--- src/rtl/int_ctrl_vec.sv ---
// Vectored, prioritised, nestable interrupt controller clocked on the falling edge of t3.
// Define INTC_LEVEL_TRIG_EN for level-sensitive requests; edge-triggered otherwise.
module int_ctrl_vec #(
    parameter int               N_SRC      = 4,
    parameter int               VEC_W      = 8,
    parameter logic [VEC_W-1:0] VEC_BASE   = 8'hE0,
    parameter int               VEC_STRIDE = 4,
    parameter int               NEST_DEPTH = 2
) (
    input  logic                              t3,
    input  logic                              clr,
    input  logic [N_SRC-1:0]                  irq,
    input  logic                              mask_wr,
    input  logic [N_SRC-1:0]                  mask_din,
    input  logic                              ei,
    input  logic                              di,
    input  logic                              take,
    input  logic                              iret,
    output logic                              int_req,
    output logic [VEC_W-1:0]                  int_vec,
    output logic [N_SRC-1:0]                  in_service,
    output logic [$clog2(NEST_DEPTH+1)-1:0]   nest_level,
    output logic                              en_int,
    output logic                              err
);
    localparam int IDX_W = (N_SRC > 1) ? $clog2(N_SRC) : 1;
    localparam int LVL_W = $clog2(NEST_DEPTH + 1);
    localparam logic [LVL_W-1:0] DEPTH_L = LVL_W'(NEST_DEPTH);

    logic [N_SRC-1:0] r_sync1, r_sync2, r_mask, r_ins;
    logic [LVL_W-1:0] r_lvl;
    logic             r_en, r_err;
    logic [VEC_W-1:0] r_vec;
    logic [IDX_W-1:0] r_stack [NEST_DEPTH];

    logic [N_SRC-1:0] w_pend, w_elig, w_win_oh, w_pop_oh;
    logic [IDX_W-1:0] w_win, w_top;
    logic [VEC_W-1:0] w_vec;
    logic             w_req, w_do_take, w_do_iret;

`ifdef INTC_LEVEL_TRIG_EN
    assign w_pend = r_sync2;
`else
    logic [N_SRC-1:0] r_sync_d, r_pend;

    // a new edge wins over the take clear so a back-to-back request is not lost
    always_ff @(negedge t3 or negedge clr) begin
        if (!clr) begin
            r_sync_d <= '0;
            r_pend   <= '0;
        end else begin
            r_sync_d <= r_sync2;
            r_pend   <= (r_pend & ~(w_do_take ? w_win_oh : '0)) | (r_sync2 & ~r_sync_d);
        end
    end
    assign w_pend = r_pend;
`endif

    assign w_elig = w_pend & ~r_mask;

    always_comb begin
        w_win = '0;
        for (int i = N_SRC - 1; i >= 0; i--)
            if (w_elig[i]) w_win = IDX_W'(i);
        w_top = '0;
        for (int k = 0; k < NEST_DEPTH; k++)
            if (r_lvl == LVL_W'(k + 1)) w_top = r_stack[k];
    end

    assign w_req     = r_en && (|w_elig) && (r_lvl < DEPTH_L) &&
                       ((r_lvl == '0) || (w_win < w_top));
    assign w_do_iret = iret && (r_lvl != '0);
    assign w_do_take = take && w_req && !iret;
    assign w_win_oh  = N_SRC'(1) << w_win;
    assign w_pop_oh  = N_SRC'(1) << w_top;
    assign w_vec     = VEC_BASE + VEC_W'(VEC_STRIDE * int'(w_win));

    always_ff @(negedge t3 or negedge clr) begin
        if (!clr) begin
            r_sync1 <= '0;
            r_sync2 <= '0;
            r_mask  <= '0;
            r_ins   <= '0;
            r_lvl   <= '0;
            r_en    <= 1'b1;
            r_err   <= 1'b0;
            r_vec   <= VEC_BASE;
            for (int k = 0; k < NEST_DEPTH; k++) r_stack[k] <= '0;
        end else begin
            r_sync1 <= irq;
            r_sync2 <= r_sync1;
            if (mask_wr) r_mask <= mask_din;

            if (w_do_iret) begin
                r_lvl <= r_lvl - LVL_W'(1);
                r_ins <= r_ins & ~w_pop_oh;
            end else if (w_do_take) begin
                r_lvl <= r_lvl + LVL_W'(1);
                r_ins <= r_ins | w_win_oh;
                r_vec <= w_vec;
                for (int k = 0; k < NEST_DEPTH; k++)
                    if (r_lvl == LVL_W'(k)) r_stack[k] <= w_win;
            end

            // take/iret override ei/di; di beats ei
            if (w_do_take)      r_en <= 1'b0;
            else if (w_do_iret) r_en <= 1'b1;
            else if (di)        r_en <= 1'b0;
            else if (ei)        r_en <= 1'b1;

            if ((take && !w_req) || (iret && r_lvl == '0) || (take && iret))
                r_err <= 1'b1;
        end
    end

    assign int_req    = w_req;
    assign int_vec    = r_vec;
    assign in_service = r_ins;
    assign nest_level = r_lvl;
    assign en_int     = r_en;
    assign err        = r_err;
endmodule

--- config.mk ---
export PLATFORM = ihp-sg13g2
export DESIGN_NAME = int_ctrl_vec
export DESIGN_NICKNAME = d
export VERILOG_FILES = /design/src/rtl/int_ctrl_vec.sv
export SDC_FILE = /design/constraint.sdc
export NUM_CORES = 1
export LEC_CHECK = 0
export BUFFER_PORTS_ARGS = -buffer_cell sg13g2_buf_2
export CAP_MARGIN = 25
export CORE_MARGIN = 18
export CORE_UTILIZATION = 51
export DETAILED_ROUTE_END_ITERATION = 12
export MAX_ROUTING_LAYER = Metal4
export PLACE_DENSITY_LB_ADDON = 0.12
export SYNTH_ARGS = -nofsm -noshare
export SYNTH_HDL_FRONTEND = slang
export SYNTH_SLANG_ARGS = --single-unit
--- constraint.sdc ---
create_clock -name t3 -period 1.4 [get_ports t3]
set_clock_uncertainty 0.1 [all_clocks]
set_input_delay 0 -clock t3 [delete_from_list [all_inputs] [get_ports t3]]
set_output_delay 0 -clock t3 [all_outputs]
set_load 0.01 [all_outputs]
==> Word level (Yosys, flattened, before mapping) <==
Cells that the tools add are included.
{ "classes": {"shifts": 2, "n_mux": 15, "n_lt_le_gt_ge": 2, "add_sub_neg": 3, "n_eq_ne": 2, "n_bitwise": 11, "n_reduce_logical": 22} }
{ "ops": {"columns": ["operator", "n"], "rows": [
  ["4-bit bitwise AND", 4],
  ["2-bit 2-to-1 mux", 8],
  ["4-bit NOT", 4],
  ["4-bit 2-to-1 mux", 3],
  ["1-bit logical AND", 9],
  ["4-bit OR", 2],
  ["1-bit by 2-bit << shifter with 4-bit output (first input constant)", 2],
  ["6-bit by 5-bit adder with 7-bit output (first input constant)", 1],
  ["3-bit AND reduction", 2],
  ["1-bit 2-to-1 mux", 4],
  ["2-bit nonzero test", 2],
  ["4-bit nonzero test", 1],
  ["4-bit OR reduction", 1],
  ["1-bit logical OR", 3],
  ["2-bit by 1-bit adder with 2-bit output (second input constant)", 1],
  ["2-bit by 1-bit equality test with 1-bit output (second input constant)", 1],
  ["2-bit equality test (second input constant)", 1],
  ["1-bit logical NOT", 2],
  ["2-bit logical NOT", 1],
  ["2-bit < comparator", 1],
  ["2-bit < comparator (second input constant)", 1],
  ["2-bit AND reduction", 1],
  ["2-bit by 1-bit subtractor with 2-bit output (second input constant)", 1],
  ["1-bit NOT", 1]
]} }
{ "totals": {"elab_cells": 69, "out_inout_bits": 17, "register_bits": 40, "inputBits": 15} }

==> Logic depth before layout (Yosys ltp) <==
Gate-level depths: netlist (run 1).
{ "logic_depth": {"word_depth": 15, "depth_mapped": 7, "ltp_nobuf": 6} }

==> run summary, run 1 <==
Metal2 GRT Util: 21.1%
Num rows: 19
Kind of end point of the critical path: output port
Most frequent cells in the layout: inv_1 (47), buf_1 (46), buf_2 (37)
Design Area, Final: 0.00406 mm^2
# clock sinks: 34
Final-report max-slew violation count: 0
Post-route ant nets: 0
Residual DRC: 0
Vias per std cell: 5.58
Setup slack after layout: -472 ps
Crit. Startpoint: nest_level[0]
WP data required: 1300 ps
Initial DRT Pass Iterations: 5
Crit path DAT: 1770 ps
Most common cell after layout, fill and taps aside: inv_1
Post-synthesis register bit count: 34
DR WL/cell: 21.8 um
Worst-path clk slew: 30 ps
Tot GR Track Use: 10.7%
DP Cell Count: 237
Final Hold Fails: 0
Diodes inserted: 0
Max Cap Viol: 0
Routed WL: 6430 um
Pwr Density: 803 mW/mm^2
Die W: 111 um
Worst setup path end: int_req
Sequential-to-total area share from yosys stat: 57.6%
Grt Metal4 use: 0.195%
Htree depth: 3
Leak Pwr: 109 nW
Critical path startpoint category: register
Layout Utilization: 75.5%
R2R cell count: 10
Slew HR: 92.4%
R2R setup slack: 20 ps
# IOs: 32
Worst hold slack: 91.2 ps
# Taps: 0
R2R Path Start: nest_level[0]
Starting Density: 53.7%
Initial antenna violation count: 0
Number of max-fanout violations in the final report: 0
Post-DP HPWL: 4720 um
Gr busiest metal: Metal2
Root Driver: buf_4
Area of the mapped netlist: 0.00289 mm^2
GR Overflow Total: 0
CTS Buf Count: 9
Nets@finish: 306
Via count of the first global-routing pass: 1648
Post-synthesis cell type count: 30
Area post-placement: 0.00353 mm^2
Yosys warning count: 1
Chip Height: 111 um
Largest net degree at the start of global routing: 9
DR vias: 1647
Layout cell share with drive strength beyond 1: 24.1%
CP Cell Sequence: nor2b_2 -> a22oi_1 -> a21oi_2 -> nand2b_1 -> and3_1 -> buf_2
Peak VDD IR: 4.77 mV
Failing checks: setup timing
Maximum clock path buffer count: 2
Die area: 0.0124 mm^2
Worst-margin pin slew: 191 ps
Fin cells: 295
PortBufs: 25
# setup viols final: 6
CP max FO: 5
Layout area overhead: 40.4%
Min-Delay Path Class: register to register
Syn Inst Count: 163
Outcome: finished with violations
Metal3 Usage GRT: 10.8%
R2r endpoint: r_pend[3]
Initial DRC count: 102
Critical Path Max Stage Delay: 210 ps
Core ar.: 0.00538 mm^2
Syn avg cell area: 17.7 um^2
Slowest CP cell: dfrbpq_2
Skew-Pair Late Insertion Delay: 220 ps
TritonCTS clock tree: done
Kind of critical path: register to output port
Global-route wire length before repair: 10400 um
RSZ-0062 raised after global routing: yes
Gpl congestion: 0.627
[flip-flops by register name (all words and copies together) (netlist names)]
signal,flops
in_service,4
r_mask,4
r_pend,4
r_stack,4
r_sync1,4
r_sync2,4
r_sync_d,4
int_vec,2
nest_level,2
en_int,1
err,1
[cell type report]
class,count,area (um^2)
flip-flops and latches,34,1670
fillers,249,1320
multi-input cells,108,1130
repair buffers,89,806
clock inverters,40,218
clock buffers,9,131
inverters,9,63.5
tie cells,6,43.5
[Yosys cell counts]
cell	count	area, um^2
nor3_1	4	36.3
and3_1	1	12.7
tiehi	1	7.26
nand4_1	2	21.8
inv_1	10	54.4
a21oi_1	7	63.5
a21oi_2	1	14.5
nor2b_2	1	12.7
nor4_1	2	21.8
nor2_2	1	10.9
nand2b_1	6	54.4
a22oi_1	7	75.9
mux2_1	6	109
buf_4	2	29.0
nand2_1	10	72.6
dfrbpq_1	34	1670
a21o_1	4	50.8
a221oi_1	3	43.5
buf_1	7	50.8
nor2_1	12	87.1
and2_1	7	63.5
nand2b_2	1	14.5
or2_2	1	10.9
o21ai_1	18	163
or4_1	1	14.5
tielo	1	7.26
nand3_1	2	18.1
nand3b_1	1	12.7
or2_1	1	9.07
nor2b_1	9	81.6
[worst min path at each step]
| stage | end | depth (start not counted) | startpoint | slack, ps |
|---|---|---|---|---|
| after floorplan | r_sync2[0] | 0 | r_sync1[0] | 80 |
| after CTS | r_sync2[3] | 0 | r_sync1[3] | 90 |
| final | r_sync2[3] | 0 | r_sync1[3] | 90 |
| after detailed placement | r_sync2[3] | 0 | r_sync1[3] | 90 |
| after global placement | r_sync2[3] | 0 | r_sync1[3] | 80 |
| after global routing | r_sync2[3] | 0 | r_sync1[3] | 100 |
[metal layers]
| metal | up-vias | routed length, um |
|---|---|---|
| Metal3 | 79 | 2570 |
| Metal4 | 0 | 413 |
| Metal2 | 729 | 3440 |
| Metal1 | 839 | - |
| Metal5 | - | 0 |
[logic make-up after synthesis]
kind of cell / share of synthesized area [%]
mux: 3.77
other cells: 0.502
flops: 57.6
buf+inv: 4.65
simple gates: 19.2
compound gates: 14.2
[critical path: cells and delay by family (launching register included)]
kind	cells	cell delay [ps]
buffers and inverters	1	90
DFF	1	210
and+or+nand+nor	3	350
AOI/OAI and AO/OA	2	200
[per-stage QoR]
stage / TNS, ps / power, mW / setup slack (ps)
global route: -1240 / 3.47 / -571
floorplan: -1260 / 2.14 / -242
CTS: -545 / 3.16 / -468
global placement: -3580 / 2.48 / -236
finish: -560 / 3.26 / -472
detailed placement: -3880 / 2.51 / -260
[timing repair]
action | CTS | global route
setup buffers | 6 | 4
resized for setup | 8 | 13
hold buffers | 0 | 0
endpoints found under the setup margin | 14 | 14
pin swaps | 7 | 8
[where the power goes]
| part | total (mW) | switching [mW] | internal (mW) |
|---|---|---|---|
| clock | 0.702 | 0.377 | 0.325 |
| sequential | 1.60 | 0.0715 | 1.53 |
| combinational | 0.952 | 0.485 | 0.466 |
| total | 3.26 | 0.934 | 2.32 |
Power figures use the tool's default switching activity.
==> run 2: changes to the inputs <==
Settings changed: PLACE_DENSITY from default to 0.76, PLACE_DENSITY_LB_ADDON 0.12 to default, REMOVE_ABC_BUFFERS from default to 1.
==> run 2 against run 1 <==
Count of clock-buffer cells in the layout stayed put. Sequential share of layout area unchanged. Critical path type unchanged. Via count fell by 2.6%. The run still ends with setup timing unresolved. Highest routed layer unchanged. Largest cell class unchanged.
==> run summary, run 2 (synthesis results as in run 1) <==
Crit path DAT: 1790 ps (+20 ps)
DR vias: 1604 (-2.6%)
# setup viols final: 12 (+6)
# IOs: 32 (unchanged)
Chip Height: 111 um (unchanged)
Largest net degree at the start of global routing: 9 (unchanged)
Critical Path Max Stage Delay: 210 ps (about the same)
Cts hold-fix bufs: 0 (unchanged)
Delay-heaviest family, CP: simple AND/OR/NAND/NOR gates
Critical path startpoint category: register
TritonCTS clock tree: done
# clock sinks: 34 (unchanged)
WP data required: 1300 ps (about the same)
CP Cell Sequence: nor2b_2 -> a22oi_1 -> a21oi_2 -> nand2b_1 -> and3_1 -> buf_2
CTS Buf Count: 9 (unchanged)
Slew HR: 88.4% (-4.0 points)
Skew-Pair Late Insertion Delay: 230 ps (about the same)
Failing checks: setup timing
Core ar.: 0.00538 mm^2 (unchanged)
DP Cell Count: 237 (unchanged)
Kind of critical path: register to output port
Wl on Metal2: 3110 um (-9.6%)
DR WL/cell: 20.7 um (-5.2%)
Initial DRT Pass Iterations: 4 (-1)
RSZ-0062 raised after global routing: yes
Final Hold Fails: 0 (unchanged)
Post-route ant nets: 0 (unchanged)
Root Driver: buf_4
Worst-path clk slew: 50 ps (+20 ps)
Initial antenna violation count: 0 (unchanged)
Via count of the first global-routing pass: 1654 (+0.36%)
Worst hold slack: 81.9 ps (-9.26 ps)
Peak VDD IR: 11.0 mV (+130%)
Number of buffers and inverters on the critical path: 1 (unchanged)
Layout Utilization: 75.5% (unchanged)
Routed WL: 6050 um (-5.8%)
Pwr Density: 798 mW/mm^2 (-0.58%)
Final-report max-slew violation count: 0 (unchanged)
Nets@finish: 304 (-0.65%)
Number of max-fanout violations in the final report: 0 (unchanged)
Vias per std cell: 5.47 (-1.9%)
Global-route wire length before repair: 9850 um (-4.9%)
# Taps: 0 (unchanged)
Post-DP HPWL: 4210 um (-11%)
Gpl congestion: 0.630 (+0.48%)
Fin cells: 293 (-0.68%)
Kind of end point of the critical path: output port
Maximum clock path buffer count: 2 (unchanged)
DR WL Metal3: 2540 um (-1.2%)
Tot GR Track Use: 10.1% (-0.61 points)
Most common cell after layout, fill and taps aside: buf_1
Outcome: finished with violations
Layout cell share with drive strength beyond 1: 22.9% (-1.2 points)
Max Cap Viol: 0 (unchanged)
PortBufs: 25 (unchanged)
Die W: 111 um (unchanged)
Leak Pwr: 112 nW (+3.1%)
Layout area overhead: 40.4% (unchanged)
Worst-margin pin slew: 292 ps (+100 ps)
Most frequent cells in the layout: buf_1 (48), inv_1 (47), dfrbpq_1 (31), buf_2 (31), o21ai_1 (18)
Setup slack after layout: -489 ps (-16.1 ps)
Num rows: 19 (unchanged)
Metal4 WL: 401 um (-2.9%)
Starting Density: 53.7% (unchanged)
Residual DRC: 0 (unchanged)
Diodes inserted: 0 (unchanged)
Min-Delay Path Class: register to register
Htree depth: 3 (unchanged)
GR Overflow Total: 0 (unchanged)
Initial DRC count: 118 (+16%)
CP max FO: 5 (unchanged)
Die area: 0.0124 mm^2 (unchanged)
Slowest CP cell: dfrbpq_2
==> run 2: changes by cell type in the layout (fill, tap and decap cells not counted), sizes merged <==
| cell | previous run | this run |
|---|---|---|
| buf | 98 | 96 |
==> run 2: area by class of cell <==
type | count | area [um^2]
flip-flops and latches | 34 | 1670
fillers | 231 | 1320
multi-input cells | 108 | 1130
repair buffers | 87 | 813
clock inverters | 40 | 218
clock buffers | 9 | 131
inverters | 9 | 56.2
tie cells | 6 | 43.5
==> run 2: power by group <==
part | internal (mW) | switching (mW)
clock network | 0.325 | 0.383
logic | 0.459 | 0.466
registers | 1.53 | 0.0733
total | 2.32 | 0.922
==> run 2: through the flow <==
step                cell area (um^2)  setup slack, ps  TNS, ps  power (mW)
finish                          4060             -489     -962        3.24
global route                    4060             -573    -1410        3.46
CTS                             3850             -477    -1470        3.11
detailed placement              3480             -331    -4530        2.47
global placement                3480             -274    -3900        2.45
floorplan                       2840             -395    -4520        2.10
==> run 2: worst paths after layout <==
path | from | end | slack (ps) | depth (start not counted)
max | nest_level[0] | int_req | -490 | 6
min | r_sync2[0] | r_sync_d[0] | 80 | 0
max reg2reg | nest_level[0] | r_pend[3] | 0 | 9
min reg2reg | r_sync2[0] | r_sync_d[0] | 80 | 0
max in group asynchronous | clr | int_vec[3] | 370 | 2
min in group asynchronous | clr | r_sync1[0] | 620 | 1
==> run 2: timing repair <==
action | CTS | global route
setup buffers | 2 | 6
resized for setup | 5 | 23
hold endpoints to repair | 0 | 0
endpoints found under the setup margin | 20 | 20
pin swaps | 1 | 5
==> run 2: metal layers <==
layer   vias to the layer above  share of wire [%]  global-route usage (%)
Metal4                        0                6.6                   0.234
Metal5                        -                  0                       -
Metal2                      688                 51                    18.6
Metal1                      838                  -                       -
Metal3                       78                 42                    11.1
==> run 3: changes to the inputs <==
Settings changed: CORE_MARGIN 18 to 25, GPL_ROUTABILITY_DRIVEN from default to 0, REMOVE_ABC_BUFFERS 1 to default.
==> run 3 against run 2 <==
Non-clock buffer count increased by 5. Worst hold slack improved by 7.9 ps. Die area rose by 27%. Count of clock-buffer cells in the layout stayed put. Via count is 2.1% higher. Sequential cell count did not move. Critical path depth rose by 1. Highest routed layer unchanged. Final cell count increased by 1.7%. Cell area grew 1.1%. The flow still finishes with violations (setup timing). First-iteration DRC count is 4.2% higher. Sequential share of layout area is 0.46 points lower. Register-to-register slack worse by 20 ps.
==> run summary, run 3 (synthesis results as in run 1) <==
Diodes inserted: 0 (unchanged)
Largest net degree at the start of global routing: 9 (unchanged)
Setup slack after layout: -504 ps (-16.0 ps)
Critical path startpoint category: register
Post-DP HPWL: 4800 um (+14%)
Place WS: -303 ps (+28.4 ps)
Outcome: finished with violations
DR vias: 1638 (+2.1%)
CTS Buf Count: 9 (unchanged)
Peak VDD IR: 7.86 mV (-29%)
TritonCTS clock tree: done
Cts hold-fix bufs: 0 (unchanged)
Max Cap Viol: 0 (unchanged)
Initial antenna violation count: 0 (unchanged)
PortBufs: 25 (unchanged)
Starting Density: 54.1% (+0.35 points)
CP max FO: 8 (+3)
R2R setup slack: -20 ps (-20 ps)
Slew HR: 91.5% (+3.2 points)
Failing checks: setup timing
Min-Delay Path Class: register to register
Leak Pwr: 103 nW (-8.7%)
Hold Crit Start: r_sync2[0]
Vias per std cell: 5.50 (+0.41%)
Num rows: 19 (unchanged)
Final-report max-slew violation count: 0 (unchanged)
Initial DRC count: 123 (+4.2%)
Fin cells: 298 (+1.7%)
R2R Path Start: nest_level[1]
Global-route wire length before repair: 10300 um (+4.7%)
R2R cell count: 10 (+1)
Final Hold Fails: 0 (unchanged)
Htree depth: 3 (unchanged)
Most common cell after layout, fill and taps aside: buf_1
Routed WL: 6560 um (+8.3%)
Nets@finish: 309 (+1.6%)
Die area: 0.0157 mm^2 (+27%)
Layout cell share with drive strength beyond 1: 21.8% (-1.1 points)
Initial DRT Pass Iterations: 4 (unchanged)
Most frequent cells in the layout: buf_1 (55), inv_1 (47), dfrbpq_1 (31)
Chip Height: 125 um (+13%)
Residual DRC: 0 (unchanged)
RSZ-0062 raised after global routing: yes
# IOs: 32 (unchanged)
Skew-Pair Late Insertion Delay: 230 ps (about the same)
Maximum clock path buffer count: 2 (unchanged)
Root Driver: buf_4
# Taps: 0 (unchanged)
Crit path DAT: 1800 ps (about the same)
Post-route ant nets: 0 (unchanged)
Worst-path clk slew: 30 ps (-20 ps)
Number of max-fanout violations in the final report: 0 (unchanged)
Kind of critical path: register to output port
DP Cell Count: 240 (+1.3%)
Layout area overhead: 42.0%
Pwr Density: 796 mW/mm^2 (-0.30%)
Die W: 125 um (+13%)
Total Power: 3.27 mW (+0.81%)
Hold Crit Depth: 0 (unchanged)
R2r endpoint: int_vec[2]
Worst-margin pin slew: 212 ps (-79.6 ps)
GR Overflow Total: 0 (unchanged)
Tot GR Track Use: 8.36% (-1.7 points)
Core ar.: 0.00534 mm^2 (-0.64%)
WP data required: 1300 ps (about the same)
DR WL/cell: 22.0 um (+6.5%)
Via count of the first global-routing pass: 1580 (-4.5%)
# clock sinks: 34 (unchanged)
Kind of end point of the critical path: output port
# setup viols final: 15 (+3)
Hold path endpoint: r_sync_d[0]
## run 3: cell count changes in the layout (fill, tap and decap cells not counted), moves of 2 or more
cell / delta
nor2b_1: -2
nor2b_2: +2
buf_4: -2
buf_1: +7
## run 3: worst max-delay path by stage
stage                        startpoint         to  slack [ps]  cells after the start
final                     nest_level[1]    int_req        -500                      7
after global routing      nest_level[0]    int_req        -590                      6
after CTS                 nest_level[0]    int_req        -470                      7
after detailed placement  nest_level[1]    int_req        -300                      6
after global placement             take  r_pend[3]        -240                      7
after floorplan           nest_level[0]    int_req        -240                      5
## run 3: final cells by class
class / count / area, um^2
sequential: 34 / 1670
fill: 250 / 1240
multi-input combinational: 108 / 1120
timing repair buffer: 92 / 849
clock inverter: 40 / 218
clock buffer: 9 / 131
inverter: 9 / 67.1
tie: 6 / 43.5
## run 3: repair_timing
item                                   CTS  global route
setup endpoints to repair               10            12
endpoints found under the hold margin    0             0
pin swaps                                8             9
gates resized for setup                  9             8
setup buffers                            5             7
## run 3: per-stage QoR
step | instance area, um^2 | hold WS, ps | util (%) | setup TNS [ps]
3_5_place_dp | 3580 | 84.2 | 66.9 | -4170
2_1_floorplan | 2970 | 83.6 | - | -1260
6_report | 4100 | 89.8 | 76.8 | -1030
5_1_grt | 4100 | 101 | 76.8 | -1840
4_1_cts | 4020 | 90.1 | 75.3 | -488
3_3_place_gp | 3580 | 84.5 | 66.9 | -3420
## run 3: routing by layer
| metal | part of all wire [%] | global-route usage (%) | wire, um |
|---|---|---|---|
| Metal2 | 50 | 15.9 | 3280 |
| Metal4 | 7.8 | 0.118 | 510 |
| Metal3 | 42 | 8.91 | 2770 |
| Metal5 | 0 | - | 0 |
## run 3: power by group
| part | switching [mW] | total [mW] | internal (mW) |
|---|---|---|---|
| Clock | 0.400 | 0.725 | 0.325 |
| Sequential | 0.0689 | 1.60 | 1.53 |
| Combinational | 0.482 | 0.939 | 0.457 |
## run 3: critical path: stages, from the launching register on
cell	delay (ps)
dfrbpq_2	210
buf_1	80
buf_1	100
a22oi_1	130
and2_1	140
nand2b_1	60
and3_1	90
buf_2	80
